Note: the PDK is modified. The flow below ran on IHP SG13G2 with a modified .lib file, in which the cells' delays, pin capacitances and power were randomly rescaled. The results are therefore not those of the original IHP SG13G2. The other PDK files (.lef, .gds, wire RC) are unchanged.

<file path="src/rtl/md_sequencer.sv">
`default_nettype none
// ============================================================================
//  Module      : md_sequencer
//  Description : Control FSM for the shared multicycle multiply/divide
//                datapath: latches operands, sequences start/enable/step and
//                pulses data_resultRDY with data_exception on completion.
//                Optional build macro MD_SEQ_ZERO_FASTPATH_EN retires a
//                divide-by-zero straight to DONE without running the datapath.
//  Revision    : 1.0 - initial release
// ============================================================================
module md_sequencer #(
    parameter int WIDTH       = 32,
    parameter int MULT_CYCLES = 32,
    parameter int DIV_CYCLES  = 33,
    parameter int CNT_W       = 6
) (
    input  logic             clock,
    input  logic             ctrl_reset_n,
    input  logic             ctrl_MULT,
    input  logic             ctrl_DIV,
    input  logic [WIDTH-1:0] data_operandA,
    input  logic [WIDTH-1:0] data_operandB,
    output logic [WIDTH-1:0] dp_operandA,
    output logic [WIDTH-1:0] dp_operandB,
    output logic             dp_op,
    output logic             dp_start,
    output logic             dp_enable,
    output logic [CNT_W-1:0] dp_step,
    input  logic             dp_overflow,
    output logic             data_resultRDY,
    output logic             data_exception,
    output logic             busy
);

    typedef enum logic [1:0] {
        S_IDLE = 2'd0,
        S_RUN  = 2'd1,
        S_DONE = 2'd2
    } state_t;

    localparam logic [CNT_W-1:0] c_MULT_LAST = CNT_W'(MULT_CYCLES - 1);
    localparam logic [CNT_W-1:0] c_DIV_LAST  = CNT_W'(DIV_CYCLES - 1);

    state_t r_state;
    logic   w_accept;
    logic   w_accept_div;
    logic   w_last;

    // Multiply wins a tie, so a divide is only taken when MULT is low.
    assign w_accept     = ctrl_MULT | ctrl_DIV;
    assign w_accept_div = ctrl_DIV & ~ctrl_MULT;
    assign w_last       = (dp_step == (dp_op ? c_DIV_LAST : c_MULT_LAST));

`ifdef MD_SEQ_ZERO_FASTPATH_EN
    logic w_zero_div;
    assign w_zero_div = w_accept_div & (data_operandB == '0);
`endif

    always_ff @(posedge clock or negedge ctrl_reset_n) begin
        if (!ctrl_reset_n) begin
            r_state        <= S_IDLE;
            dp_operandA    <= '0;
            dp_operandB    <= '0;
            dp_op          <= 1'b0;
            dp_start       <= 1'b0;
            dp_enable      <= 1'b0;
            dp_step        <= '0;
            data_resultRDY <= 1'b0;
            data_exception <= 1'b0;
            busy           <= 1'b0;
        end else begin
            dp_start       <= 1'b0;
            data_resultRDY <= 1'b0;
            data_exception <= 1'b0;

            if (w_accept) begin
                // A new request pre-empts whatever is in flight.
                dp_operandA <= data_operandA;
                dp_operandB <= data_operandB;
                dp_op       <= w_accept_div;
                dp_step     <= '0;
                busy        <= 1'b1;
`ifdef MD_SEQ_ZERO_FASTPATH_EN
                if (w_zero_div) begin
                    r_state        <= S_DONE;
                    dp_enable      <= 1'b0;
                    data_resultRDY <= 1'b1;
                    data_exception <= 1'b1;
                end else begin
                    r_state   <= S_RUN;
                    dp_start  <= 1'b1;
                    dp_enable <= 1'b1;
                end
`else
                r_state   <= S_RUN;
                dp_start  <= 1'b1;
                dp_enable <= 1'b1;
`endif
            end else begin
                case (r_state)
                    S_RUN: begin
                        if (w_last) begin
                            r_state        <= S_DONE;
                            dp_enable      <= 1'b0;
                            data_resultRDY <= 1'b1;
                            data_exception <= dp_op ? (dp_operandB == '0) : dp_overflow;
                        end else begin
                            dp_step <= dp_step + CNT_W'(1);
                        end
                    end
                    S_DONE: begin
                        r_state <= S_IDLE;
                        dp_step <= '0;
                        busy    <= 1'b0;
                    end
                    default: begin
                        r_state   <= S_IDLE;
                        dp_enable <= 1'b0;
                        busy      <= 1'b0;
                    end
                endcase
            end
        end
    end

endmodule
`default_nettype wire

</file>
<file path="config.mk">
export PLATFORM = ihp-sg13g2
export DESIGN_NAME = md_sequencer
export DESIGN_NICKNAME = d
export VERILOG_FILES = /design/src/rtl/md_sequencer.sv
export SDC_FILE = /design/constraint.sdc
export NUM_CORES = 1
export LEC_CHECK = 0
export ABC_AREA = 1
export ABC_CLOCK_PERIOD_IN_PS = 800
export BUFFER_PORTS_ARGS = -buffer_cell sg13g2_buf_2
export CAP_MARGIN = 0
export CORE_MARGIN = 24
export CORE_UTILIZATION = 30
export CTS_CLUSTER_DIAMETER = 150
export DETAILED_ROUTE_END_ITERATION = 12
export GPL_TIMING_DRIVEN = 0
export HOLD_SLACK_MARGIN = 0.03
export LIB_FILES = /design/modified/sg13g2_stdcell_typ_1p20V_25C.lib
export SLEW_MARGIN = 20
export SYNTH_ARGS = -nofsm -noshare
export SYNTH_HDL_FRONTEND = slang
export SYNTH_SLANG_ARGS = --single-unit
</file>
<file path="constraint.sdc">
create_clock -name clock -period 0.8 [get_ports clock]
set_input_delay 0.04 -clock clock [delete_from_list [all_inputs] [get_ports clock]]
set_output_delay 0.04 -clock clock [all_outputs]
set_load 0.05 [all_outputs]
</file>
<file path="ihp-sg13g2_excerpts/config.mk">
# Some lines of ihp-sg13g2/config.mk
# A value set with ?= is a default, which the design's own settings replace.
export DONT_USE_CELLS += \
sg13g2_lgcp_1 \
sg13g2_sighold \
sg13g2_slgcp_1 \
sg13g2_dfrbp_2
export IO_PLACER_V ?= Metal2
export IO_PLACER_H ?= Metal3
export CORE_MARGIN ?= 17.5
export PLACE_DENSITY ?= 0.65
export MIN_ROUTING_LAYER    ?= Metal2
export MAX_ROUTING_LAYER    ?= Metal5
</file>
<file path="ihp-sg13g2_excerpts/tech.lef">
# Some lines of ihp-sg13g2/lef/sg13g2_tech.lef
LAYER Metal2
  TYPE ROUTING ;
  DIRECTION VERTICAL ;
  PITCH 0.48 ;
  WIDTH 0.20 ;
END Metal2
LAYER Metal3
  TYPE ROUTING ;
  DIRECTION HORIZONTAL ;
  PITCH 0.42 ;
  WIDTH 0.20 ;
END Metal3
LAYER Metal4
  TYPE ROUTING ;
  DIRECTION VERTICAL ;
  PITCH 0.48 ;
  WIDTH 0.20 ;
END Metal4
LAYER Metal5
  TYPE ROUTING ;
  DIRECTION HORIZONTAL ;
  PITCH 0.42 ;
  WIDTH 0.20 ;
END Metal5
# Some lines of ihp-sg13g2/lef/sg13g2_stdcell.lef
SITE CoreSite
  CLASS CORE ;
  SIZE 0.48 BY 3.78 ;
END CoreSite
</file>
<file path="ihp-sg13g2_excerpts/setRC.tcl">
# Some lines of ihp-sg13g2/setRC.tcl
# kohm/um and pF/um, for estimates until the routed wires are extracted.
set_layer_rc -layer Metal2 -resistance 2.53519E-03 -capacitance 1.69121E-04
set_layer_rc -layer Metal3 -resistance 1.54329E-03 -capacitance 1.82832E-04
set_layer_rc -layer Metal4 -resistance 6.31424E-04 -capacitance 1.66454E-04
set_layer_rc -layer Metal5 -resistance 6.84051E-04 -capacitance 8.57431E-05
set_wire_rc -signal -resistance 2.07259E-03 -capacitance 1.73072E-04
set_wire_rc -clock -resistance 2.48603E-03 -capacitance 1.44812E-04
</file>
<file path="ihp-sg13g2_excerpts/modified/cells.lib">
/* Modified .lib (not the original IHP SG13G2 values) */
/* Excerpt of the modified library that the flow read. Cells: for some kinds of gate, the type with
   the most total area after synthesis of the first run. It also covers part of the worst setup path
   after layout of the first run. Some of that path's arcs have their delay table, with only the
   index points near the path's slews and loads. Of an arc's conditions, only those that set its
   delay on the path are kept. The other tables are samples, cut to their first index points. Other
   cells, attributes and tables are omitted. */
/* /design/modified/sg13g2_stdcell_typ_1p20V_25C.lib (modified) */
library (sg13g2_stdcell_typ_1p20V_25C) {
  delay_model : table_lookup;
  capacitive_load_unit (1,pf);
  leakage_power_unit : "1pW";
  time_unit : "1ns";
  voltage_unit : "1V";
  nom_voltage : 1.2;
  power_lut_template (POWER_7x7ds1) {
    variable_1 : input_transition_time;
    variable_2 : total_output_net_capacitance;
  }
  lu_table_template (TIMING_DELAY_7x7ds1) {
    variable_1 : input_net_transition;
    variable_2 : total_output_net_capacitance;
  }
  power_lut_template (passive_POWER_7x1ds1) {
    variable_1 : input_transition_time;
  }
  cell (sg13g2_a21oi_1) {
    area : 9.072;
    cell_leakage_power : 100.74;
    pin (Y) {
      direction : "output";
      function : "!((A1*A2)+B1)";
      internal_power () {
        related_pin : "B1";
        rise_power (POWER_7x7ds1) {
          index_1 ("0.0186, 0.0966, 0.174");
          index_2 ("0.001, 0.0234");
          values ( \
            "0.0020284, 0.00243311", \
            "0.00197463, 0.00220801", \
            "0.00211392, 0.00213877" \
          );
        }
      }
    }
    pin (A1) {
      direction : "input";
      capacitance : 0.00280295;
      rise_capacitance : 0.00277691;
      fall_capacitance : 0.00282899;
    }
    pin (A2) {
      direction : "input";
      capacitance : 0.00283603;
      rise_capacitance : 0.00287911;
      fall_capacitance : 0.00279294;
    }
    pin (B1) {
      direction : "input";
      capacitance : 0.00267681;
      rise_capacitance : 0.00274238;
      fall_capacitance : 0.00261124;
    }
  }
  cell (sg13g2_a22oi_1) {
    area : 10.8486;
    pin (Y) {
      direction : "output";
      function : "!((A1*A2)+(B1*B2))";
      timing () {
        related_pin : "B2";
        timing_sense : negative_unate;
        timing_type : combinational;
        when : "(A1 * !A2)";
        cell_fall (TIMING_DELAY_7x7ds1) {
          index_1 ("0.0186, 0.0966");
          index_2 ("0.001, 0.0234");
          values ( \
            "0.0352948, 0.131078", \
            "0.0610473, 0.173827" \
          );
        }
      }
    }
    pin (A1) {
      direction : "input";
      capacitance : 0.00288636;
      rise_capacitance : 0.00286493;
      fall_capacitance : 0.00290778;
    }
    pin (A2) {
      direction : "input";
      capacitance : 0.00287899;
      rise_capacitance : 0.00292677;
      fall_capacitance : 0.00283123;
    }
    pin (B1) {
      direction : "input";
      capacitance : 0.00282522;
      rise_capacitance : 0.0029528;
      fall_capacitance : 0.00269765;
    }
    pin (B2) {
      direction : "input";
      capacitance : 0.00280431;
      rise_capacitance : 0.00286327;
      fall_capacitance : 0.00274536;
    }
  }
  cell (sg13g2_buf_1) {
    area : 7.2576;
    pin (X) {
      direction : "output";
      function : "A";
      timing () {
        related_pin : "A";
        timing_sense : positive_unate;
        timing_type : combinational;
        cell_fall (TIMING_DELAY_7x7ds1) {
          index_1 ("0.0966, 0.174");
          index_2 ("0.001, 0.0234");
          values ( \
            "0.0897554, 0.149243", \
            "0.110692, 0.171637" \
          );
        }
      }
    }
    pin (A) {
      direction : "input";
      capacitance : 0.00178808;
      rise_capacitance : 0.00181126;
      fall_capacitance : 0.0017649;
    }
  }
  cell (sg13g2_buf_2) {
    area : 9.072;
    cell_leakage_power : 236.008;
    pin (X) {
      direction : "output";
      function : "A";
    }
    pin (A) {
      direction : "input";
      capacitance : 0.00206922;
      rise_capacitance : 0.00210377;
      fall_capacitance : 0.00203466;
    }
  }
  cell (sg13g2_dfrbpq_1) {
    area : 48.9888;
    cell_leakage_power : 490.095;
    pin (Q) {
      direction : "output";
      function : "IQ";
    }
    pin (CLK) {
      direction : "input";
      capacitance : 0.00199417;
      rise_capacitance : 0.00213793;
      fall_capacitance : 0.00182645;
      internal_power () {
        rise_power (passive_POWER_7x1ds1) {
          index_1 ("0.0186, 0.0966, 0.174");
          values ( \
            "0.0109363, 0.0105539, 0.01058" \
          );
        }
      }
    }
    pin (D) {
      direction : "input";
      capacitance : 0.00102213;
      rise_capacitance : 0.00101486;
      fall_capacitance : 0.0010294;
    }
    pin (RESET_B) {
      direction : "input";
      capacitance : 0.0036624;
      rise_capacitance : 0.00366954;
      fall_capacitance : 0.00365643;
    }
    ff (IQ,IQN) {
      clear : "RESET_B'";
      clocked_on : "CLK";
      next_state : "D";
    }
  }
  cell (sg13g2_dfrbpq_2) {
    area : 50.8032;
    pin (Q) {
      direction : "output";
      function : "IQ";
      timing () {
        related_pin : "CLK";
        timing_sense : non_unate;
        timing_type : rising_edge;
        cell_rise (TIMING_DELAY_7x7ds1) {
          index_1 ("0.0186, 0.0966, 0.174");
          index_2 ("0.001, 0.0468");
          values ( \
            "0.149056, 0.212928", \
            "0.182475, 0.246339", \
            "0.205336, 0.269186" \
          );
        }
      }
    }
    pin (CLK) {
      direction : "input";
      capacitance : 0.00200092;
      rise_capacitance : 0.00214493;
      fall_capacitance : 0.00183291;
    }
    pin (D) {
      direction : "input";
      capacitance : 0.00102476;
      rise_capacitance : 0.0010176;
      fall_capacitance : 0.00103193;
    }
    pin (RESET_B) {
      direction : "input";
      capacitance : 0.00369412;
      rise_capacitance : 0.00370158;
      fall_capacitance : 0.0036879;
    }
    ff (IQ,IQN) {
      clear : "RESET_B'";
      clocked_on : "CLK";
      next_state : "D";
    }
  }
  cell (sg13g2_inv_1) {
    area : 5.4432;
    cell_leakage_power : 51.0326;
    pin (Y) {
      direction : "output";
      function : "!(A)";
      timing () {
        related_pin : "A";
        timing_sense : negative_unate;
        timing_type : combinational;
        cell_fall (TIMING_DELAY_7x7ds1) {
          index_1 ("0.0186, 0.0966, 0.174");
          index_2 ("0.001, 0.0234, 0.039");
          values ( \
            "0.0157082, 0.0569971, 0.0842203", \
            "0.0313505, 0.0931015, 0.122831", \
            "0.0398214, 0.119997, 0.154976" \
          );
        }
      }
    }
    pin (A) {
      direction : "input";
      capacitance : 0.00209324;
      rise_capacitance : 0.00213102;
      fall_capacitance : 0.00205547;
    }
  }
  cell (sg13g2_mux2_1) {
    area : 18.144;
    cell_leakage_power : 204.461;
    pin (X) {
      direction : "output";
      function : "(!S*A0)+(S*A1)";
      timing () {
        related_pin : "A0";
        timing_sense : positive_unate;
        timing_type : combinational;
        cell_rise (TIMING_DELAY_7x7ds1) {
          index_1 ("0.0186, 0.0966");
          index_2 ("0.001, 0.0234, 0.039");
          values ( \
            "0.0583219, 0.110455, 0.143224", \
            "0.0845385, 0.136917, 0.169757" \
          );
        }
      }
      internal_power () {
        related_pin : "S";
        rise_power (POWER_7x7ds1) {
          index_1 ("0.0186, 0.0966, 0.174");
          index_2 ("0.001, 0.0234");
          values ( \
            "0.010166, 0.0105923", \
            "0.0100637, 0.0104683", \
            "0.0100287, 0.0103541" \
          );
        }
      }
    }
    pin (A0) {
      direction : "input";
      capacitance : 0.00291958;
      rise_capacitance : 0.00296416;
      fall_capacitance : 0.00287498;
    }
    pin (A1) {
      direction : "input";
      capacitance : 0.00302884;
      rise_capacitance : 0.00307325;
      fall_capacitance : 0.00298444;
    }
    pin (S) {
      direction : "input";
      capacitance : 0.00530283;
      rise_capacitance : 0.00535142;
      fall_capacitance : 0.00525423;
    }
  }
  cell (sg13g2_nand2_1) {
    area : 7.2576;
    cell_leakage_power : 57.6844;
    pin (Y) {
      direction : "output";
      function : "!(A*B)";
    }
    pin (A) {
      direction : "input";
      capacitance : 0.00239532;
      rise_capacitance : 0.00242994;
      fall_capacitance : 0.0023607;
    }
    pin (B) {
      direction : "input";
      capacitance : 0.00247184;
      rise_capacitance : 0.0025697;
      fall_capacitance : 0.00237397;
    }
  }
  cell (sg13g2_nand2_2) {
    area : 10.8864;
    pin (Y) {
      direction : "output";
      function : "!(A*B)";
      timing () {
        related_pin : "A";
        timing_sense : negative_unate;
        timing_type : combinational;
        cell_fall (TIMING_DELAY_7x7ds1) {
          index_1 ("0.0186, 0.0966");
          index_2 ("0.001, 0.0468, 0.078");
          values ( \
            "0.0335884, 0.155469, 0.235932", \
            "0.0588837, 0.205561, 0.287001" \
          );
        }
      }
      timing () {
        related_pin : "B";
        timing_sense : negative_unate;
        timing_type : combinational;
        cell_rise (TIMING_DELAY_7x7ds1) {
          index_1 ("0.0186, 0.0966");
          index_2 ("0.001, 0.0468");
          values ( \
            "0.0297814, 0.109293", \
            "0.059015, 0.16154" \
          );
        }
      }
    }
    pin (A) {
      direction : "input";
      capacitance : 0.00464104;
      rise_capacitance : 0.0047179;
      fall_capacitance : 0.00456419;
    }
    pin (B) {
      direction : "input";
      capacitance : 0.0047419;
      rise_capacitance : 0.00494042;
      fall_capacitance : 0.00454338;
    }
  }
  cell (sg13g2_nor2_1) {
    area : 7.2576;
    cell_leakage_power : 58.0465;
    pin (Y) {
      direction : "output";
      function : "!(A+B)";
      timing () {
        related_pin : "A";
        timing_sense : negative_unate;
        timing_type : combinational;
        cell_rise (TIMING_DELAY_7x7ds1) {
          index_1 ("0.0186, 0.0966");
          index_2 ("0.001, 0.0234");
          values ( \
            "0.0557907, 0.22998", \
            "0.0872621, 0.271373" \
          );
        }
      }
    }
    pin (A) {
      direction : "input";
      capacitance : 0.00282783;
      rise_capacitance : 0.00280133;
      fall_capacitance : 0.00285434;
    }
    pin (B) {
      direction : "input";
      capacitance : 0.00271473;
      rise_capacitance : 0.00278328;
      fall_capacitance : 0.00264617;
    }
  }
  cell (sg13g2_o21ai_1) {
    area : 9.072;
    cell_leakage_power : 94.98;
    pin (Y) {
      direction : "output";
      function : "!((A1+A2)*B1)";
      timing () {
        related_pin : "A1";
        timing_sense : negative_unate;
        timing_type : combinational;
        cell_rise (TIMING_DELAY_7x7ds1) {
          index_1 ("0.0186, 0.0966");
          index_2 ("0.001, 0.0234");
          values ( \
            "0.0755309, 0.252699", \
            "0.107744, 0.289316" \
          );
        }
      }
    }
    pin (A1) {
      direction : "input";
      capacitance : 0.00367499;
      rise_capacitance : 0.00377596;
      fall_capacitance : 0.00357402;
    }
    pin (A2) {
      direction : "input";
      capacitance : 0.00364125;
      rise_capacitance : 0.00384502;
      fall_capacitance : 0.00343749;
    }
    pin (B1) {
      direction : "input";
      capacitance : 0.0034985;
      rise_capacitance : 0.00359659;
      fall_capacitance : 0.00340041;
    }
  }
  cell (sg13g2_or3_1) {
    area : 12.7008;
    cell_leakage_power : 125.581;
    pin (X) {
      direction : "output";
      function : "(A+B+C)";
    }
    pin (A) {
      direction : "input";
      capacitance : 0.00197161;
      rise_capacitance : 0.00197966;
      fall_capacitance : 0.00196358;
    }
    pin (B) {
      direction : "input";
      capacitance : 0.001921;
      rise_capacitance : 0.00194893;
      fall_capacitance : 0.00189307;
    }
    pin (C) {
      direction : "input";
      capacitance : 0.00182634;
      rise_capacitance : 0.00189954;
      fall_capacitance : 0.00175315;
    }
  }
  cell (sg13g2_or4_1) {
    area : 14.5152;
    pin (X) {
      direction : "output";
      function : "(A+B+C+D)";
      timing () {
        related_pin : "A";
        timing_sense : positive_unate;
        timing_type : combinational;
        cell_fall (TIMING_DELAY_7x7ds1) {
          index_1 ("0.0186, 0.0966");
          index_2 ("0.001, 0.0234, 0.039");
          values ( \
            "0.139744, 0.204969, 0.235766", \
            "0.159383, 0.224592, 0.255929" \
          );
        }
      }
    }
    pin (A) {
      direction : "input";
      capacitance : 0.00196677;
      rise_capacitance : 0.00197678;
      fall_capacitance : 0.00195676;
    }
    pin (B) {
      direction : "input";
      capacitance : 0.00189783;
      rise_capacitance : 0.00192451;
      fall_capacitance : 0.00187117;
    }
    pin (C) {
      direction : "input";
      capacitance : 0.00187294;
      rise_capacitance : 0.00191168;
      fall_capacitance : 0.0018342;
    }
    pin (D) {
      direction : "input";
      capacitance : 0.00181054;
      rise_capacitance : 0.00188979;
      fall_capacitance : 0.00173129;
    }
  }
  cell (sg13g2_xnor2_1) {
    area : 14.5152;
    cell_leakage_power : 130.494;
    pin (Y) {
      direction : "output";
      function : "!(A^B)";
      timing () {
        related_pin : "A";
        timing_sense : non_unate;
        timing_type : combinational;
        cell_rise (TIMING_DELAY_7x7ds1) {
          index_1 ("0.0186, 0.0966");
          index_2 ("0.001, 0.0234");
          values ( \
            "0.041885, 0.14354", \
            "0.0630921, 0.168309" \
          );
        }
      }
    }
    pin (A) {
      direction : "input";
      capacitance : 0.00466609;
      rise_capacitance : 0.00469363;
      fall_capacitance : 0.00463854;
    }
    pin (B) {
      direction : "input";
      capacitance : 0.0042233;
      rise_capacitance : 0.00424098;
      fall_capacitance : 0.00420562;
    }
  }
}
</file>
The following results are with the modified .lib, not the original.
---- Word-level counts from Yosys, hierarchy flattened ----
Index checks and enable logic that the tools add are counted.
Widths: inputs -> output; s select.
cells by class
  add/subtract/negate cells ............... 1
  equal/unequal tests ..................... 7
  mux-type cells .......................... 20
  bitwise operators ....................... 3
  reduce and logical (&&, ||, !) cells .... 4
operators with widths
  operator             count
  $logic_not 32->1     1
  $mux 6               3
  $mux 1               12
  $pmux 6 s2           1
  $add 6x1->6 const B  1
  $eq 6x6->1           1
  $mux 2               3
  $ne 3x3->1 const B   2
  $ne 2x2->1 const B   2
  $reduce_and 2->1     2
  $reduce_bool 3->1    1
  $eq 2x1->1 const B   1
  $eq 2x2->1 const B   1
  $pmux 1 s2           1
  $and 1x1->1          1
  $not 1->1            1
  $or 1x1->1           1
storage, ports and cells
  bits in registers ....................... 78
  word-level logic and storage cells ...... 45

---- Logic depth before layout (Yosys ltp) ----
Gate-level depths: netlist of the first run.
  depth in word-level cells ............... 5
  mapped depth ............................ 7
  depth with buffers taken out ............ 7

---- Least setup slack after synthesis of the first run ----
No wires, ideal clock.
  path type ............................... register to register
  start point ............................. reg dp_step[1]
  end point ............................... reg data_exception
  setup time .............................. 0.109 ns
  arrival time ............................ 0.907 ns
  path slack .............................. -0.216 ns
  cell stages (with the launch flop) ...... 8
  buffers on the path ..................... 0
  period minus slack after synthesis ...... 1.016 ns
  cell sequence ........................... dfrbpq_1 > nand3_1 > or4_1 > nand2_2 > nand2_2 > inv_2 > nand2_2 > a21oi_2
between the ends
  word-level cells in the longest chain between the ends .. 4
RTL lines
  item                      line  text
  start: declaration        28    output logic [CNT_W-1:0] dp_step,
  start signal: assignment  108   dp_step <= dp_step + CNT_W'(1);
  $eq 6x6->1                52    assign w_last = (dp_step == (dp_op ? c_DIV_LAST : c_MULT_LAST));
  $mux 1                    102   if (w_last) begin
  $mux 1                    100   case (r_state)
  $mux 1                    76    if (w_accept) begin
  end signal: assignment    106   data_exception <= dp_op ? (dp_operandB == '0) : dp_overflow;
  end: declaration          31    output logic data_exception,
Every way passes these cells.
A chain may end at the register's enable or synchronous reset.

---- Worst setup path after layout of the first run ----
  start point ............................. reg dp_step[3]
  end point ............................... reg dp_enable
between the ends
  word-level cells in the longest chain between the ends .. 3
RTL lines
  item                               line  text
  $eq 6x6->1                         52
  $ne 3x3->1 (no source line)        -
  $reduce_and 2->1 (no source line)  -
  end signal: assignment             66    dp_enable <= 1'b0;
  end signal: assignment             97    dp_enable <= 1'b1;
  end signal: assignment             104   dp_enable <= 1'b0;
  end: declaration                   27    output logic dp_enable,
Every way passes these cells.

---- The excerpt's cells in the synthesized netlist of the first run ----
instances and area
  cell type                      count  total area (µm²)
  dfrbpq_1                       78     3821.1
  mux2_1                         35     635.0
  a21oi_1                        30     272.2
  nor2_1                         37     268.5
  inv_1                          43     234.1
  nand2_1                        13     94.3
  xnor2_1                        5      72.6
  buf_2                          7      63.5
  or3_1                          5      63.5
  nand2_2                        3      32.7
  buf_1                          2      14.5
  or4_1                          1      14.5
  a22oi_1                        1      10.8
  o21ai_1                        1      9.1
  types not in the excerpt (10)  27     286.7
  total                          288    5893.1

---- Cell delays on the worst setup path of the routed design of the first run ----
Loads are pin plus wire capacitance. Wire resistance can move a delay away from a plain table lookup.
launch
  path type ............................... register to register
  launch clock arrival .................... 0.2749 ns
arc by arc
  cell type  pins      edges         input wire delay (ns)  input slew (ns)  fanout  load (pF)  cell delay (ns)  output arrival (ns)
  dfrbpq_2   CLK -> Q  rise -> rise  0.0000                 0.0266           3       0.0142     0.1708           0.4457
  buf_1      A -> X    rise -> rise  0.0002                 0.0375           2       0.0054     0.0741           0.5200
  inv_1      A -> Y    rise -> fall  0.0000                 0.0332           2       0.0064     0.0295           0.5495
  or4_1      A -> X    fall -> fall  0.0000                 0.0220           1       0.0059     0.1549           0.7045
  nand2_2    B -> Y    fall -> rise  0.0001                 0.0374           2       0.0119     0.0571           0.7616
  nand2_2    A -> Y    rise -> fall  0.0001                 0.0636           7       0.0256     0.1211           0.8828
  buf_1      A -> X    fall -> fall  0.0002                 0.1101           1       0.0065     0.1082           0.9911
  nand2_2    A -> Y    fall -> rise  0.0000                 0.0336           2       0.0097     0.0454           1.0366
  a22oi_1    B2 -> Y   rise -> fall  0.0001                 0.0454           1       0.0024     0.0504           1.0871
end of the path
  arrival time ............................ 1.0871 ns
  data required time ...................... 0.9684 ns
  path slack .............................. -0.1188 ns

The following results are with the modified .lib, not the original.
==> impl_metrics.xml, run 1 <==
<?xml version="1.0" encoding="UTF-8"?>
<metrics>
  <group name="route">
    <metric name="dr.first_iter.drc_count" unit="">87</metric>
    <metric name="post-route-drc-count" unit="">0</metric>
    <metric name="post_drt_wl_per_cell" unit="µm">29.20</metric>
    <metric name="vias" unit="">2895</metric>
    <metric name="average_via_count_per_standard_cell" unit="">5.044</metric>
    <metric name="wl_metal4" unit="µm">172</metric>
    <metric name="drt-metal2-wl" unit="µm">9550</metric>
    <metric name="ant_nets" unit="">0</metric>
    <metric name="drt_first_pass_iters" unit="">4</metric>
    <metric name="metal3_routed_wirelength" unit="µm">7039</metric>
    <metric name="drt-total-wl" unit="µm">16760</metric>
  </group>
  <group name="min_path">
    <metric name="hold_start" unit="">ctrl_DIV</metric>
    <metric name="hold_depth" unit="">4</metric>
    <metric name="timing.hold.worst.class" unit="">primary input to flip-flop</metric>
    <metric name="min_delay_worst_endpoint" unit="">dp_start</metric>
  </group>
  <group name="die">
    <metric name="floorplan.die.width" unit="µm">188.2</metric>
    <metric name="fp-row-count" unit="">36</metric>
    <metric name="ios" unit="">145</metric>
    <metric name="dieHeight" unit="µm">188.2</metric>
    <metric name="die_area" unit="µm²">35400</metric>
    <metric name="core-area" unit="µm²">19010</metric>
    <metric name="tapcell.inserted" unit="">0</metric>
    <metric name="start_util" unit="">0.3100</metric>
  </group>
  <group name="global_route">
    <metric name="track_usage" unit="">0.06379</metric>
    <metric name="grt_pass1_vias" unit="">3104</metric>
    <metric name="overflow_after_grt" unit="">0</metric>
    <metric name="maximum_number_of_pins_on_one_net_before_global_route_repair" unit="">17</metric>
    <metric name="grt_first_pass_wirelength" unit="µm">24620</metric>
    <metric name="antenna_found_initial" unit="">0</metric>
  </group>
  <group name="worst_setup_path">
    <metric name="regToRegStartpoint" unit="">dp_step[3]</metric>
    <metric name="cp.arrival" unit="ns">1.09</metric>
    <metric name="critical_path.startpoint_type" unit="">flip-flop</metric>
    <metric name="rr_endpoint" unit="">dp_enable</metric>
    <metric name="critical_path_class" unit="">flip-flop to flip-flop</metric>
    <metric name="timing.critical_path.to_type" unit="">flip-flop</metric>
    <metric name="cp.required" unit="ns">0.97</metric>
    <metric name="path_max_fanout" unit="">7</metric>
    <metric name="worst-r2r-setup-slack" unit="ns">-0.12</metric>
    <metric name="ff2ff_path_depth" unit="">8</metric>
  </group>
  <group name="timing">
    <metric name="setup_viol" unit="">11</metric>
    <metric name="timing_worst_slew_pin_value" unit="ns">0.3145</metric>
    <metric name="timing_max_transition_violations_final" unit="">0</metric>
    <metric name="fanout_violations" unit="">1</metric>
    <metric name="layout_worst_path_cycle_share" unit="">1.148</metric>
    <metric name="timing.final.crit_period" unit="ns">0.9188</metric>
    <metric name="worst_slack" unit="ns">-0.1188</metric>
    <metric name="grt_setup_unrepaired" unit="">true</metric>
    <metric name="finalSetupTns" unit="ns">-0.8983</metric>
    <metric name="hold_viol" unit="">0</metric>
    <metric name="max_frequency" unit="MHz">1088</metric>
    <metric name="slew_headroom" unit="">0.8746</metric>
    <metric name="clock_skew" unit="ns">0.002633</metric>
  </group>
  <group name="synthesis">
    <metric name="mean_instance_size_in_the_synthesized_netlist" unit="µm²">20.46</metric>
    <metric name="synthMostInstantiatedCell" unit="">sg13g2_dfrbpq_1</metric>
    <metric name="flop_and_latch_count_out_of_synthesis" unit="">78</metric>
    <metric name="synth.cell_area" unit="µm²">5893</metric>
    <metric name="postSynthCellCount" unit="">288</metric>
    <metric name="synth_common_cells" unit="">78 x sg13g2_dfrbpq_1, 43 x sg13g2_inv_1, 37 x sg13g2_nor2_1</metric>
    <metric name="yosys.area.top_type" unit="">sg13g2_dfrbpq_1</metric>
    <metric name="synthesized_nets" unit="">357</metric>
    <metric name="synth.yosys.seq_area_share" unit="">0.6484</metric>
    <metric name="synth_cell_types" unit="">24</metric>
    <metric name="ys.warnings.count" unit="">1</metric>
    <metric name="cells_taking_the_most_area_after_synthesis" unit="">sg13g2_dfrbpq_1 65%, sg13g2_mux2_1 11%, sg13g2_a21oi_1 4.6%</metric>
    <metric name="synth-main-ff-cell" unit="">sg13g2_dfrbpq_1</metric>
    <metric name="synth_top_area_frac" unit="">0.6484</metric>
  </group>
  <group name="placement">
    <metric name="io_buffers" unit="">144</metric>
    <metric name="place_ws" unit="ns">-0.5724</metric>
    <metric name="dp.cells" unit="">455</metric>
    <metric name="detailed_place_hpwl" unit="µm">12420</metric>
    <metric name="gp_congestion" unit="">0.5547</metric>
  </group>
  <group name="clock_network">
    <metric name="cts_num_sinks" unit="">78</metric>
    <metric name="worst_skew_pair.late_latency" unit="ns">0.28</metric>
    <metric name="clockRootBuffer" unit="">sg13g2_buf_8</metric>
    <metric name="path_clk_slew" unit="ns">0.03</metric>
    <metric name="number_of_clock_buffers_inserted_by_tritoncts" unit="">17</metric>
    <metric name="h_tree_depth_reported_by_cts" unit="">4</metric>
    <metric name="max-clock-path-buffers" unit="">2</metric>
    <metric name="clock_tree_from_tritoncts" unit="">built</metric>
  </group>
  <group name="final_layout">
    <metric name="layout-drive-gt1-share" unit="">0.3502</metric>
    <metric name="seq_area" unit="µm²">3830</metric>
    <metric name="syn_to_final_growth" unit="%">62.28</metric>
    <metric name="num_antenna_cells" unit="">0</metric>
    <metric name="area_of_combinational_cells_with_multiple_inputs" unit="µm²">1745</metric>
    <metric name="layout.nets" unit="">630</metric>
    <metric name="final_cells" unit="">574</metric>
    <metric name="layout.core_utilization" unit="">0.5032</metric>
    <metric name="nFillCells" unit="">1055</metric>
  </group>
  <group name="pwr">
    <metric name="fin_total_pwr" unit="mW">10.03</metric>
    <metric name="peakVddDrop" unit="mV">13.12</metric>
    <metric name="pwr_density_cell" unit="nW/µm²">1049</metric>
    <metric name="static-leakage-power" unit="nW">728.9</metric>
  </group>
  <group name="outcome">
    <metric name="violations_in_the_final_reports" unit="">max-fanout violations, negative setup slack</metric>
    <metric name="outcome" unit="">complete, but fails checks</metric>
  </group>
  <group name="job">
    <metric name="max_cap_violations" unit="">0</metric>
  </group>
</metrics>
## layout make-up
class                           count  area share
Multi-Input combinational cell    154      0.1825
Buffer                             11     0.01271
Clock buffer                       30     0.08822
Clock inverter                      2    0.001138
Sequential cell                    78      0.4005
Timing Repair Buffer              254      0.2888
Inverter                           45     0.02618
## worst max-delay path: stages, from the launching register on
cell	delay [ns]
sg13g2_dfrbpq_2	0.17
sg13g2_buf_1	0.07
sg13g2_inv_1	0.03
sg13g2_or4_1	0.15
sg13g2_nand2_2	0.06
sg13g2_nand2_2	0.12
sg13g2_buf_1	0.11
sg13g2_nand2_2	0.05
sg13g2_a22oi_1	0.05
## kinds of logic (layout without fill, tap and decap cells)
kind of cell / after synthesis / count (layout) / synth area share
compound gates: 35 / 35 / 0.05664
xor+xnor: 5 / 5 / 0.01232
buf+inv: 56 / 342 / 0.06035
flops: 78 / 78 / 0.6484
mux: 35 / 35 / 0.1078
simple gates: 79 / 79 / 0.1145
## sequential cells by signal (all words and copies together), names as in the netlist
name	flops
data_resultRDY	1
busy	1
data_exception	1
dp_step	6
dp_start	1
dp_operandB	32
dp_op	1
dp_operandA	32
r_state	2
dp_enable	1
## metal layers
layer / share of wire / global-route usage / up-vias
Metal1: - / - / 1557
Metal2: 0.57 / 0.1658 / 1304
Metal3: 0.42 / 0.09708 / 34
Metal4: 0.010 / 0 / 0
Metal5: 0 / 0 / -
## layout by cell type (no fill, tap or decap), types with 2 or more instances in the layout
cell type,instances
sg13g2_xnor2_1,5
sg13g2_nand3_1,8
sg13g2_buf_4,5
sg13g2_inv_2,3
sg13g2_buf_16,16
sg13g2_nand2_1,11
sg13g2_dfrbpq_1,73
sg13g2_mux2_1,35
sg13g2_buf_2,156
sg13g2_nand2_2,5
sg13g2_a21oi_1,30
sg13g2_nand4_1,8
sg13g2_nor2_2,5
sg13g2_nor2_1,33
sg13g2_a21oi_2,2
sg13g2_dfrbpq_2,5
sg13g2_dlygate4sd3_1,67
sg13g2_or3_1,5
sg13g2_inv_1,44
sg13g2_buf_1,48
sg13g2_buf_8,3
## power by group
part / total (mW) / switching (mW) / internal, mW
registers: 5.51 / 0.0890 / 5.42
logic: 1.31 / 0.851 / 0.459
clock network: 3.21 / 1.09 / 2.12
total: 10.0 / 2.03 / 8.00
## worst max-delay path by stage
stage / start / endpoint / slack [ns]
6_report: dp_step[3] / dp_enable / -0.12
5_1_grt: dp_step[4] / r_state[0] / -0.20
3_3_place_gp: ctrl_reset_n / dp_operandA[29] / -0.27
2_1_floorplan: dp_step[2] / data_exception / -0.12
3_5_place_dp: ctrl_MULT / dp_operandA[12] / -0.57
4_1_cts: dp_step[1] / data_exception / -0.1
## metrics by stage
step	hold slack, ns	area (µm²)
global route	0.03531	9564
global placement	0.1578	7209
finish	0.04292	9564
floorplan	0.08807	5902
CTS	0.03948	9451
detailed placement	0.1602	7376
## what timing repair did
item | 4_1_cts | 5_1_grt
pin swaps | 10 | 8
endpoints found under the setup margin | 52 | 53
setup buffers | 10 | 10
hold buffers | 67 | 0
gates resized for setup | 15 | 9
cloned | 0 | 0
endpoints found under the hold margin | 66 | 0
(Power assumes the default switching activity.)
==> run 2: changes to the inputs <==
Settings changed: ABC_CLOCK_PERIOD_IN_PS 800 to 1100.
Clock period 0.8 ns to 1.1 ns, I/O delays scaled along.
The following results are with the modified .lib, not the original.
==> impl_metrics.xml, run 2 (same netlist as run 1, synthesis figures left out) <==
<?xml version="1.0" encoding="UTF-8"?>
<metrics>
  <group name="pwr">
    <metric name="pwr_density_cell" unit="nW/µm²">774.2</metric>
    <metric name="fin_total_pwr" unit="mW">7.155</metric>
    <metric name="peakVddDrop" unit="mV">13.81</metric>
    <metric name="static-leakage-power" unit="nW">744.2</metric>
  </group>
  <group name="timing">
    <metric name="slew_headroom" unit="">0.8668</metric>
    <metric name="fanout_violations" unit="">1</metric>
    <metric name="timing_max_transition_violations_final" unit="">0</metric>
    <metric name="clock_skew" unit="ns">0.004168</metric>
    <metric name="timing_worst_slew_pin_value" unit="ns">0.3339</metric>
    <metric name="timing.final.crit_period" unit="ns">1.022</metric>
    <metric name="hold_viol" unit="">0</metric>
    <metric name="layout_worst_path_cycle_share" unit="">0.9289</metric>
    <metric name="setup_viol" unit="">0</metric>
    <metric name="max_frequency" unit="MHz">978.7</metric>
  </group>
  <group name="final_layout">
    <metric name="layout.nets" unit="">612</metric>
    <metric name="layout-drive-gt1-share" unit="">0.3333</metric>
    <metric name="seq_area" unit="µm²">3821</metric>
    <metric name="num_antenna_cells" unit="">0</metric>
    <metric name="final_common_cell" unit="">sg13g2_buf_2</metric>
    <metric name="final_cells" unit="">543</metric>
    <metric name="largest_registers" unit="">dp_operandA: 32 flops, dp_operandB: 32 flops, dp_step: 6 flops</metric>
    <metric name="nFillCells" unit="">1068</metric>
    <metric name="most-common-layout-cells" unit="">153 x sg13g2_buf_2, 78 x sg13g2_dfrbpq_1, 67 x sg13g2_dlygate4sd3_1</metric>
    <metric name="area_of_combinational_cells_with_multiple_inputs" unit="µm²">1720</metric>
    <metric name="syn_to_final_growth" unit="%">56.83</metric>
  </group>
  <group name="worst_setup_path">
    <metric name="crit_path_max_incr_delay" unit="ns">0.21</metric>
    <metric name="crit_chain" unit="">nand3_1 &gt; or4_1 &gt; nand2_2 &gt; nand2_2 &gt; buf_1 &gt; nand3_1 &gt; nand2_1</metric>
    <metric name="cp.arrival" unit="ns">1.20</metric>
    <metric name="critPathBufInv" unit="">1</metric>
    <metric name="critical_path_class" unit="">flip-flop to flip-flop</metric>
    <metric name="highest_delay_cell_along_the_critical_path" unit="">sg13g2_dfrbpq_1</metric>
    <metric name="critPathTopFamily" unit="">simple AND/OR/NAND/NOR gates</metric>
    <metric name="cp.required" unit="ns">1.28</metric>
    <metric name="critical_path.startpoint_type" unit="">flip-flop</metric>
    <metric name="path_max_fanout" unit="">7</metric>
    <metric name="timing.critical_path.to_type" unit="">flip-flop</metric>
  </group>
  <group name="global_route">
    <metric name="overflow_after_grt" unit="">0</metric>
    <metric name="maximum_number_of_pins_on_one_net_before_global_route_repair" unit="">17</metric>
    <metric name="grt_first_pass_wirelength" unit="µm">24030</metric>
    <metric name="antenna_found_initial" unit="">0</metric>
    <metric name="track_usage" unit="">0.06205</metric>
    <metric name="grt_pass1_vias" unit="">3143</metric>
  </group>
  <group name="job">
    <metric name="max_cap_violations" unit="">0</metric>
  </group>
  <group name="route">
    <metric name="dr.first_iter.drc_count" unit="">113</metric>
    <metric name="drt_first_pass_iters" unit="">4</metric>
    <metric name="post_drt_wl_per_cell" unit="µm">29.96</metric>
    <metric name="drt-metal2-wl" unit="µm">9073</metric>
    <metric name="drt-total-wl" unit="µm">16270</metric>
    <metric name="ant_nets" unit="">0</metric>
    <metric name="post-route-drc-count" unit="">0</metric>
    <metric name="metal3_routed_wirelength" unit="µm">7050</metric>
    <metric name="wl_metal4" unit="µm">142</metric>
    <metric name="topRoutingLayerUsed" unit="">Metal4</metric>
    <metric name="average_via_count_per_standard_cell" unit="">5.173</metric>
    <metric name="vias" unit="">2809</metric>
  </group>
  <group name="min_path">
    <metric name="timing.hold.worst.class" unit="">primary input to asynchronous set/reset pin</metric>
  </group>
  <group name="placement">
    <metric name="detailed_place_hpwl" unit="µm">12410</metric>
    <metric name="gp_congestion" unit="">0.5721</metric>
    <metric name="dp.cells" unit="">455</metric>
    <metric name="io_buffers" unit="">144</metric>
  </group>
  <group name="clock_network">
    <metric name="h_tree_depth_reported_by_cts" unit="">4</metric>
    <metric name="clockRootBuffer" unit="">sg13g2_buf_8</metric>
    <metric name="cts_num_sinks" unit="">78</metric>
    <metric name="worst_skew_pair.late_latency" unit="ns">0.28</metric>
    <metric name="clock_tree_from_tritoncts" unit="">built</metric>
    <metric name="number_of_clock_buffers_inserted_by_tritoncts" unit="">17</metric>
    <metric name="max-clock-path-buffers" unit="">2</metric>
    <metric name="path_clk_slew" unit="ns">0.03</metric>
  </group>
  <group name="die">
    <metric name="floorplan.die.width" unit="µm">188.2</metric>
    <metric name="tapcell.inserted" unit="">0</metric>
    <metric name="ios" unit="">145</metric>
    <metric name="fp-row-count" unit="">36</metric>
    <metric name="dieHeight" unit="µm">188.2</metric>
    <metric name="die_area" unit="µm²">35400</metric>
    <metric name="start_util" unit="">0.3100</metric>
    <metric name="core-area" unit="µm²">19010</metric>
  </group>
  <group name="outcome">
    <metric name="outcome" unit="">complete, but fails checks</metric>
    <metric name="violations_in_the_final_reports" unit="">max-fanout violations</metric>
  </group>
</metrics>
-- run 2: changes by cell type in the layout (fill, tap and decap cells not counted), moves of 2 or more --
cell and change:
sg13g2_dfrbpq_2 -5, sg13g2_buf_1 -23, sg13g2_nand2_2 -2, sg13g2_nand2_1 +2, sg13g2_nor2_1 +3, sg13g2_nor2_2 -3, sg13g2_buf_8 -2, sg13g2_buf_4 -3
sg13g2_dfrbpq_1 +5, sg13g2_buf_2 -3
-- run 2: power by group --
group	total [mW]	switching [mW]	internal, mW
clock	2.21	0.760	1.45
sequential	4.01	0.0651	3.94
combinational	0.933	0.609	0.324
-- run 2: layout make-up --
cell class                      instances  share of cell area
Clock buffer                           17             0.08108
Buffer                                 11             0.01158
Clock inverter                          2            0.001178
Multi-Input combinational cell        154              0.1861
Sequential cell                        78              0.4134
Timing Repair Buffer                  236              0.2797
Inverter                               45             0.02689
-- run 2: worst reg2reg max path, stage by stage, from the launching register on --
cell and delay, ns:
sg13g2_dfrbpq_1 0.21, sg13g2_nand3_1 0.17, sg13g2_or4_1 0.15, sg13g2_nand2_2 0.05, sg13g2_nand2_2 0.14, sg13g2_buf_1 0.11, sg13g2_nand3_1 0.04, sg13g2_nand2_1 0.06
-- run 2: worst paths after layout --
kind | end | depth (start not counted) | startpoint | slack, ns
min in group clock | dp_start | 4 | ctrl_DIV | 0.10
hold reg to reg | dp_operandA[19] | 1 | dp_operandA[19] | 0.26
max in group asynchronous | dp_operandA[15] | 4 | ctrl_reset_n | 0.50
setup reg to reg | dp_step[3] | 7 | dp_step[0] | 0.08
hold / removal | dp_operandB[22] | 2 | ctrl_reset_n | 0.08
setup / recovery | dp_step[3] | 7 | dp_step[0] | 0.08
-- run 2: stage by stage --
stage / setup WS [ns] / util / instance area, µm² / setup TNS (ns) / hold WS (ns)
2_1_floorplan: 0.08393 / - / 5893 / 0 / 0.1031
5_1_grt: -0.01099 / 0.4863 / 9243 / -0.02493 / 0.08886
4_1_cts: 0.003797 / 0.4851 / 9221 / 0 / 0.08329
3_5_place_dp: -0.2950 / 0.3876 / 7366 / -8.554 / 0.1754
3_3_place_gp: 0.01044 / 0.3788 / 7200 / 0 / 0.1722
6_report: 0.07825 / 0.4863 / 9243 / 0 / 0.08488
-- run 2: timing repair --
action                                  CTS  global route
endpoints found under the hold margin    66             0
resized for setup                         0             3
hold buffers                             67             0
endpoints found under the setup margin    0            19
setup buffers                             0             2
-- run 2: layer usage --
| layer | GRT usage | up-vias |
|---|---|---|
| Metal5 | 0 | - |
| Metal4 | 0.0009958 | 0 |
| Metal3 | 0.09795 | 28 |
| Metal2 | 0.1557 | 1270 |
| Metal1 | - | 1511 |
==> run 3: changes to the inputs <==
Settings changed: ABC_AREA 1 to not set, PLACE_DENSITY_LB_ADDON set to 0.12, RECOVER_POWER set to 100.
The following results are with the modified .lib, not the original.
==> impl_metrics.xml, run 3 <==
<?xml version="1.0" encoding="UTF-8"?>
<metrics>
  <group name="final_layout">
    <metric name="design_area" unit="µm²">8903</metric>
    <metric name="syn_to_final_growth" unit="%">54.41</metric>
    <metric name="num_antenna_cells" unit="">0</metric>
    <metric name="largest_registers" unit="">dp_operandA: 32 flops, dp_operandB: 32 flops, dp_step: 6 flops</metric>
    <metric name="layout.nets" unit="">566</metric>
    <metric name="layout-drive-gt1-share" unit="">0.2333</metric>
    <metric name="layout.core_utilization" unit="">0.4733</metric>
    <metric name="most-common-layout-cells" unit="">121 x sg13g2_buf_1, 86 x sg13g2_buf_2, 73 x sg13g2_dfrbpq_1</metric>
    <metric name="final_common_cell" unit="">sg13g2_buf_1</metric>
    <metric name="nFillCells" unit="">1102</metric>
  </group>
  <group name="timing">
    <metric name="setup_viol" unit="">0</metric>
    <metric name="timing.final.crit_period" unit="ns">1.056</metric>
    <metric name="grt_setup_unrepaired" unit="">true</metric>
    <metric name="max_frequency" unit="MHz">946.9</metric>
    <metric name="timing_worst_slew_pin_value" unit="ns">0.2573</metric>
    <metric name="layout_worst_path_cycle_share" unit="">0.9600</metric>
    <metric name="finalSetupTns" unit="ns">0</metric>
    <metric name="timing_max_transition_violations_final" unit="">0</metric>
    <metric name="hold_viol" unit="">0</metric>
    <metric name="fanout_violations" unit="">1</metric>
    <metric name="slew_headroom" unit="">0.8974</metric>
    <metric name="clock_skew" unit="ns">0.001411</metric>
  </group>
  <group name="pwr">
    <metric name="fin_total_pwr" unit="mW">6.358</metric>
    <metric name="power_spent_charging_and_discharging_nets" unit="mW">1.274</metric>
    <metric name="pwr_density_cell" unit="nW/µm²">714.1</metric>
    <metric name="power.sequential.fraction" unit="">0.631</metric>
    <metric name="clkPwrFrac" unit="">0.233</metric>
    <metric name="power.switching_fraction" unit="">0.2003</metric>
    <metric name="power.share.combinational" unit="">0.136</metric>
    <metric name="peakVddDrop" unit="mV">5.908</metric>
    <metric name="cellInternalPower" unit="mW">5.083</metric>
    <metric name="static-leakage-power" unit="nW">733.8</metric>
  </group>
  <group name="route">
    <metric name="drt_first_pass_iters" unit="">4</metric>
    <metric name="post_drt_wl_per_cell" unit="µm">29.99</metric>
    <metric name="wl_metal4" unit="µm">28</metric>
    <metric name="ant_nets" unit="">0</metric>
    <metric name="metal3_routed_wirelength" unit="µm">7745</metric>
    <metric name="dr.first_iter.drc_count" unit="">104</metric>
    <metric name="drt-metal2-wl" unit="µm">7519</metric>
    <metric name="vias" unit="">2619</metric>
    <metric name="post-route-drc-count" unit="">0</metric>
    <metric name="drt-total-wl" unit="µm">15290</metric>
    <metric name="average_via_count_per_standard_cell" unit="">5.135</metric>
  </group>
  <group name="global_route">
    <metric name="track_usage" unit="">0.05945</metric>
    <metric name="grt_pass1_vias" unit="">3013</metric>
    <metric name="overflow_after_grt" unit="">0</metric>
    <metric name="antenna_found_initial" unit="">0</metric>
    <metric name="maximum_number_of_pins_on_one_net_before_global_route_repair" unit="">17</metric>
    <metric name="grt_first_pass_wirelength" unit="µm">22370</metric>
  </group>
  <group name="clock_network">
    <metric name="cts_num_sinks" unit="">78</metric>
    <metric name="max-clock-path-buffers" unit="">2</metric>
    <metric name="clock_tree_from_tritoncts" unit="">built</metric>
    <metric name="number_of_clock_buffers_inserted_by_tritoncts" unit="">17</metric>
    <metric name="h_tree_depth_reported_by_cts" unit="">4</metric>
    <metric name="clockRootBuffer" unit="">sg13g2_buf_4</metric>
    <metric name="path_clk_slew" unit="ns">0.03</metric>
    <metric name="worst_skew_pair.late_latency" unit="ns">0.32</metric>
  </group>
  <group name="worst_setup_path">
    <metric name="cp.required" unit="ns">1.31</metric>
    <metric name="highest_delay_cell_along_the_critical_path" unit="">sg13g2_dfrbpq_2</metric>
    <metric name="timing.critical_path.mode_cell" unit="">sg13g2_buf_1</metric>
    <metric name="crit_chain" unit="">nand3_1 &gt; nor4_2 &gt; buf_1 &gt; buf_1 &gt; or3_2 &gt; o21ai_1</metric>
    <metric name="cp.arrival" unit="ns">1.27</metric>
    <metric name="timing.critical_path.to_type" unit="">flip-flop</metric>
    <metric name="critical_path.startpoint_type" unit="">flip-flop</metric>
    <metric name="worst-r2r-setup-slack" unit="ns">0.04</metric>
    <metric name="critical_path_class" unit="">flip-flop to flip-flop</metric>
    <metric name="crit_path_max_incr_delay" unit="ns">0.19</metric>
    <metric name="path_max_fanout" unit="">6</metric>
    <metric name="critPathTopFamily" unit="">simple AND/OR/NAND/NOR gates</metric>
    <metric name="critPathBufInv" unit="">2</metric>
  </group>
  <group name="synthesis">
    <metric name="synth.cell_area" unit="µm²">5766</metric>
    <metric name="synth_common_cells" unit="">78 x sg13g2_dfrbpq_1, 64 x sg13g2_mux2_1, 11 x sg13g2_nor2_1</metric>
    <metric name="synthesized_nets" unit="">296</metric>
    <metric name="mean_instance_size_in_the_synthesized_netlist" unit="µm²">25.40</metric>
    <metric name="synth_cell_types" unit="">22</metric>
    <metric name="synth.yosys.seq_area_share" unit="">0.6627</metric>
    <metric name="yosys.area.top_type" unit="">sg13g2_dfrbpq_1</metric>
    <metric name="cells_taking_the_most_area_after_synthesis" unit="">sg13g2_dfrbpq_1 66%, sg13g2_mux2_1 20%, sg13g2_nor4_1 1.7%</metric>
    <metric name="synthMostInstantiatedCell" unit="">sg13g2_dfrbpq_1</metric>
    <metric name="ys.warnings.count" unit="">1</metric>
    <metric name="synth_top_area_frac" unit="">0.6627</metric>
    <metric name="synth-main-ff-cell" unit="">sg13g2_dfrbpq_1</metric>
    <metric name="flop_and_latch_count_out_of_synthesis" unit="">78</metric>
    <metric name="postSynthCellCount" unit="">227</metric>
  </group>
  <group name="die">
    <metric name="floorplan.die.width" unit="µm">186.6</metric>
    <metric name="die_area" unit="µm²">34830</metric>
    <metric name="start_util" unit="">0.3065</metric>
    <metric name="ios" unit="">145</metric>
    <metric name="tapcell.inserted" unit="">0</metric>
    <metric name="dieHeight" unit="µm">186.6</metric>
    <metric name="core-area" unit="µm²">18810</metric>
    <metric name="fp-row-count" unit="">36</metric>
  </group>
  <group name="placement">
    <metric name="detailed_place_hpwl" unit="µm">11470</metric>
    <metric name="io_buffers" unit="">144</metric>
    <metric name="gp_congestion" unit="">0.5513</metric>
    <metric name="area_after_detailed_placement" unit="µm²">7249</metric>
  </group>
  <group name="outcome">
    <metric name="outcome" unit="">complete, but fails checks</metric>
    <metric name="violations_in_the_final_reports" unit="">max-fanout violations</metric>
  </group>
  <group name="job">
    <metric name="max_cap_violations" unit="">0</metric>
  </group>
  <group name="min_path">
    <metric name="timing.hold.worst.class" unit="">primary input to asynchronous set/reset pin</metric>
  </group>
</metrics>
run 3: cell types whose count changed after synthesis, sizes merged, moves of 7 or more:
cell | previous run | this run
a21oi | 32 | 7
nor2 | 38 | 11
mux2 | 35 | 64
nand3 | 8 | 1
inv | 45 | 8
nor4 | 0 | 12
o21ai | 1 | 9
nand2 | 16 | 4
run 3: layer usage:
metal | GRT usage | vias up | part of all wire
Metal1 | - | 1426 | -
Metal2 | 0.1359 | 1185 | 0.49
Metal3 | 0.1050 | 8 | 0.51
Metal4 | 0 | 0 | 0.0018
Metal5 | 0 | - | 0
run 3: per-stage QoR:
step	std cells	worst slack, ns	hold WS (ns)
6_report	510	0.04397	0.08064
5_1_grt	510	-0.02093	0.09983
4_1_cts	500	0.01027	0.06707
3_5_place_dp	394	-0.3275	0.1972
3_3_place_gp	371	-0.1424	0.1886
2_1_floorplan	227	-0.01783	0.1130
run 3: layout make-up:
type                            instances  area (µm²)  area share
Multi-Input combinational cell        131        1874      0.2105
Buffer                                 10       72.58    0.008152
Clock buffer                           30       486.3     0.05462
Clock inverter                          2       10.89    0.001223
Sequential cell                        78        3830      0.4302
Inverter                                8       43.55    0.004891
Timing Repair Buffer                  251        2586      0.2904
run 3: power groups by stage:
stage,sequential [mW],clock (mW),combinational [mW]
5_1_grt,4.03,1.68,0.923
4_1_cts,4.01,1.54,0.894
2_1_floorplan,4.37,0,0.184
6_report,4.01,1.48,0.862
3_5_place_dp,4.04,0,0.788
3_3_place_gp,4.05,0,0.777
run 3: final timing paths:
| check | depth (start not counted) | startpoint | end |
|---|---|---|---|
| min reg2reg | 2 | dp_enable | dp_enable |
| max in group asynchronous | 5 | ctrl_reset_n | dp_operandA[18] |
| min in group clock | 4 | ctrl_DIV | dp_start |
| max reg2reg | 6 | dp_step[0] | dp_step[0] |
| min | 2 | ctrl_reset_n | dp_operandB[18] |
| max | 6 | dp_step[0] | dp_step[0] |
run 3: cell families (layout without fill, tap and decap cells):
family | after synthesis | in the layout | synth area share
muxes | 64 | 64 | 0.2014
and+or+nand+nor | 50 | 50 | 0.08874
AOI/OAI and AO/OA | 17 | 17 | 0.02705
DFF | 78 | 78 | 0.6627
buffers and inverters | 18 | 301 | 0.02014
run 3: repair_timing:
item	in CTS	in global routing
hold endpoints to repair	66	0
gates resized for setup	1	14
hold buffers	67	0
pin swaps	2	4
setup buffers	7	10
setup endpoints to repair	10	37
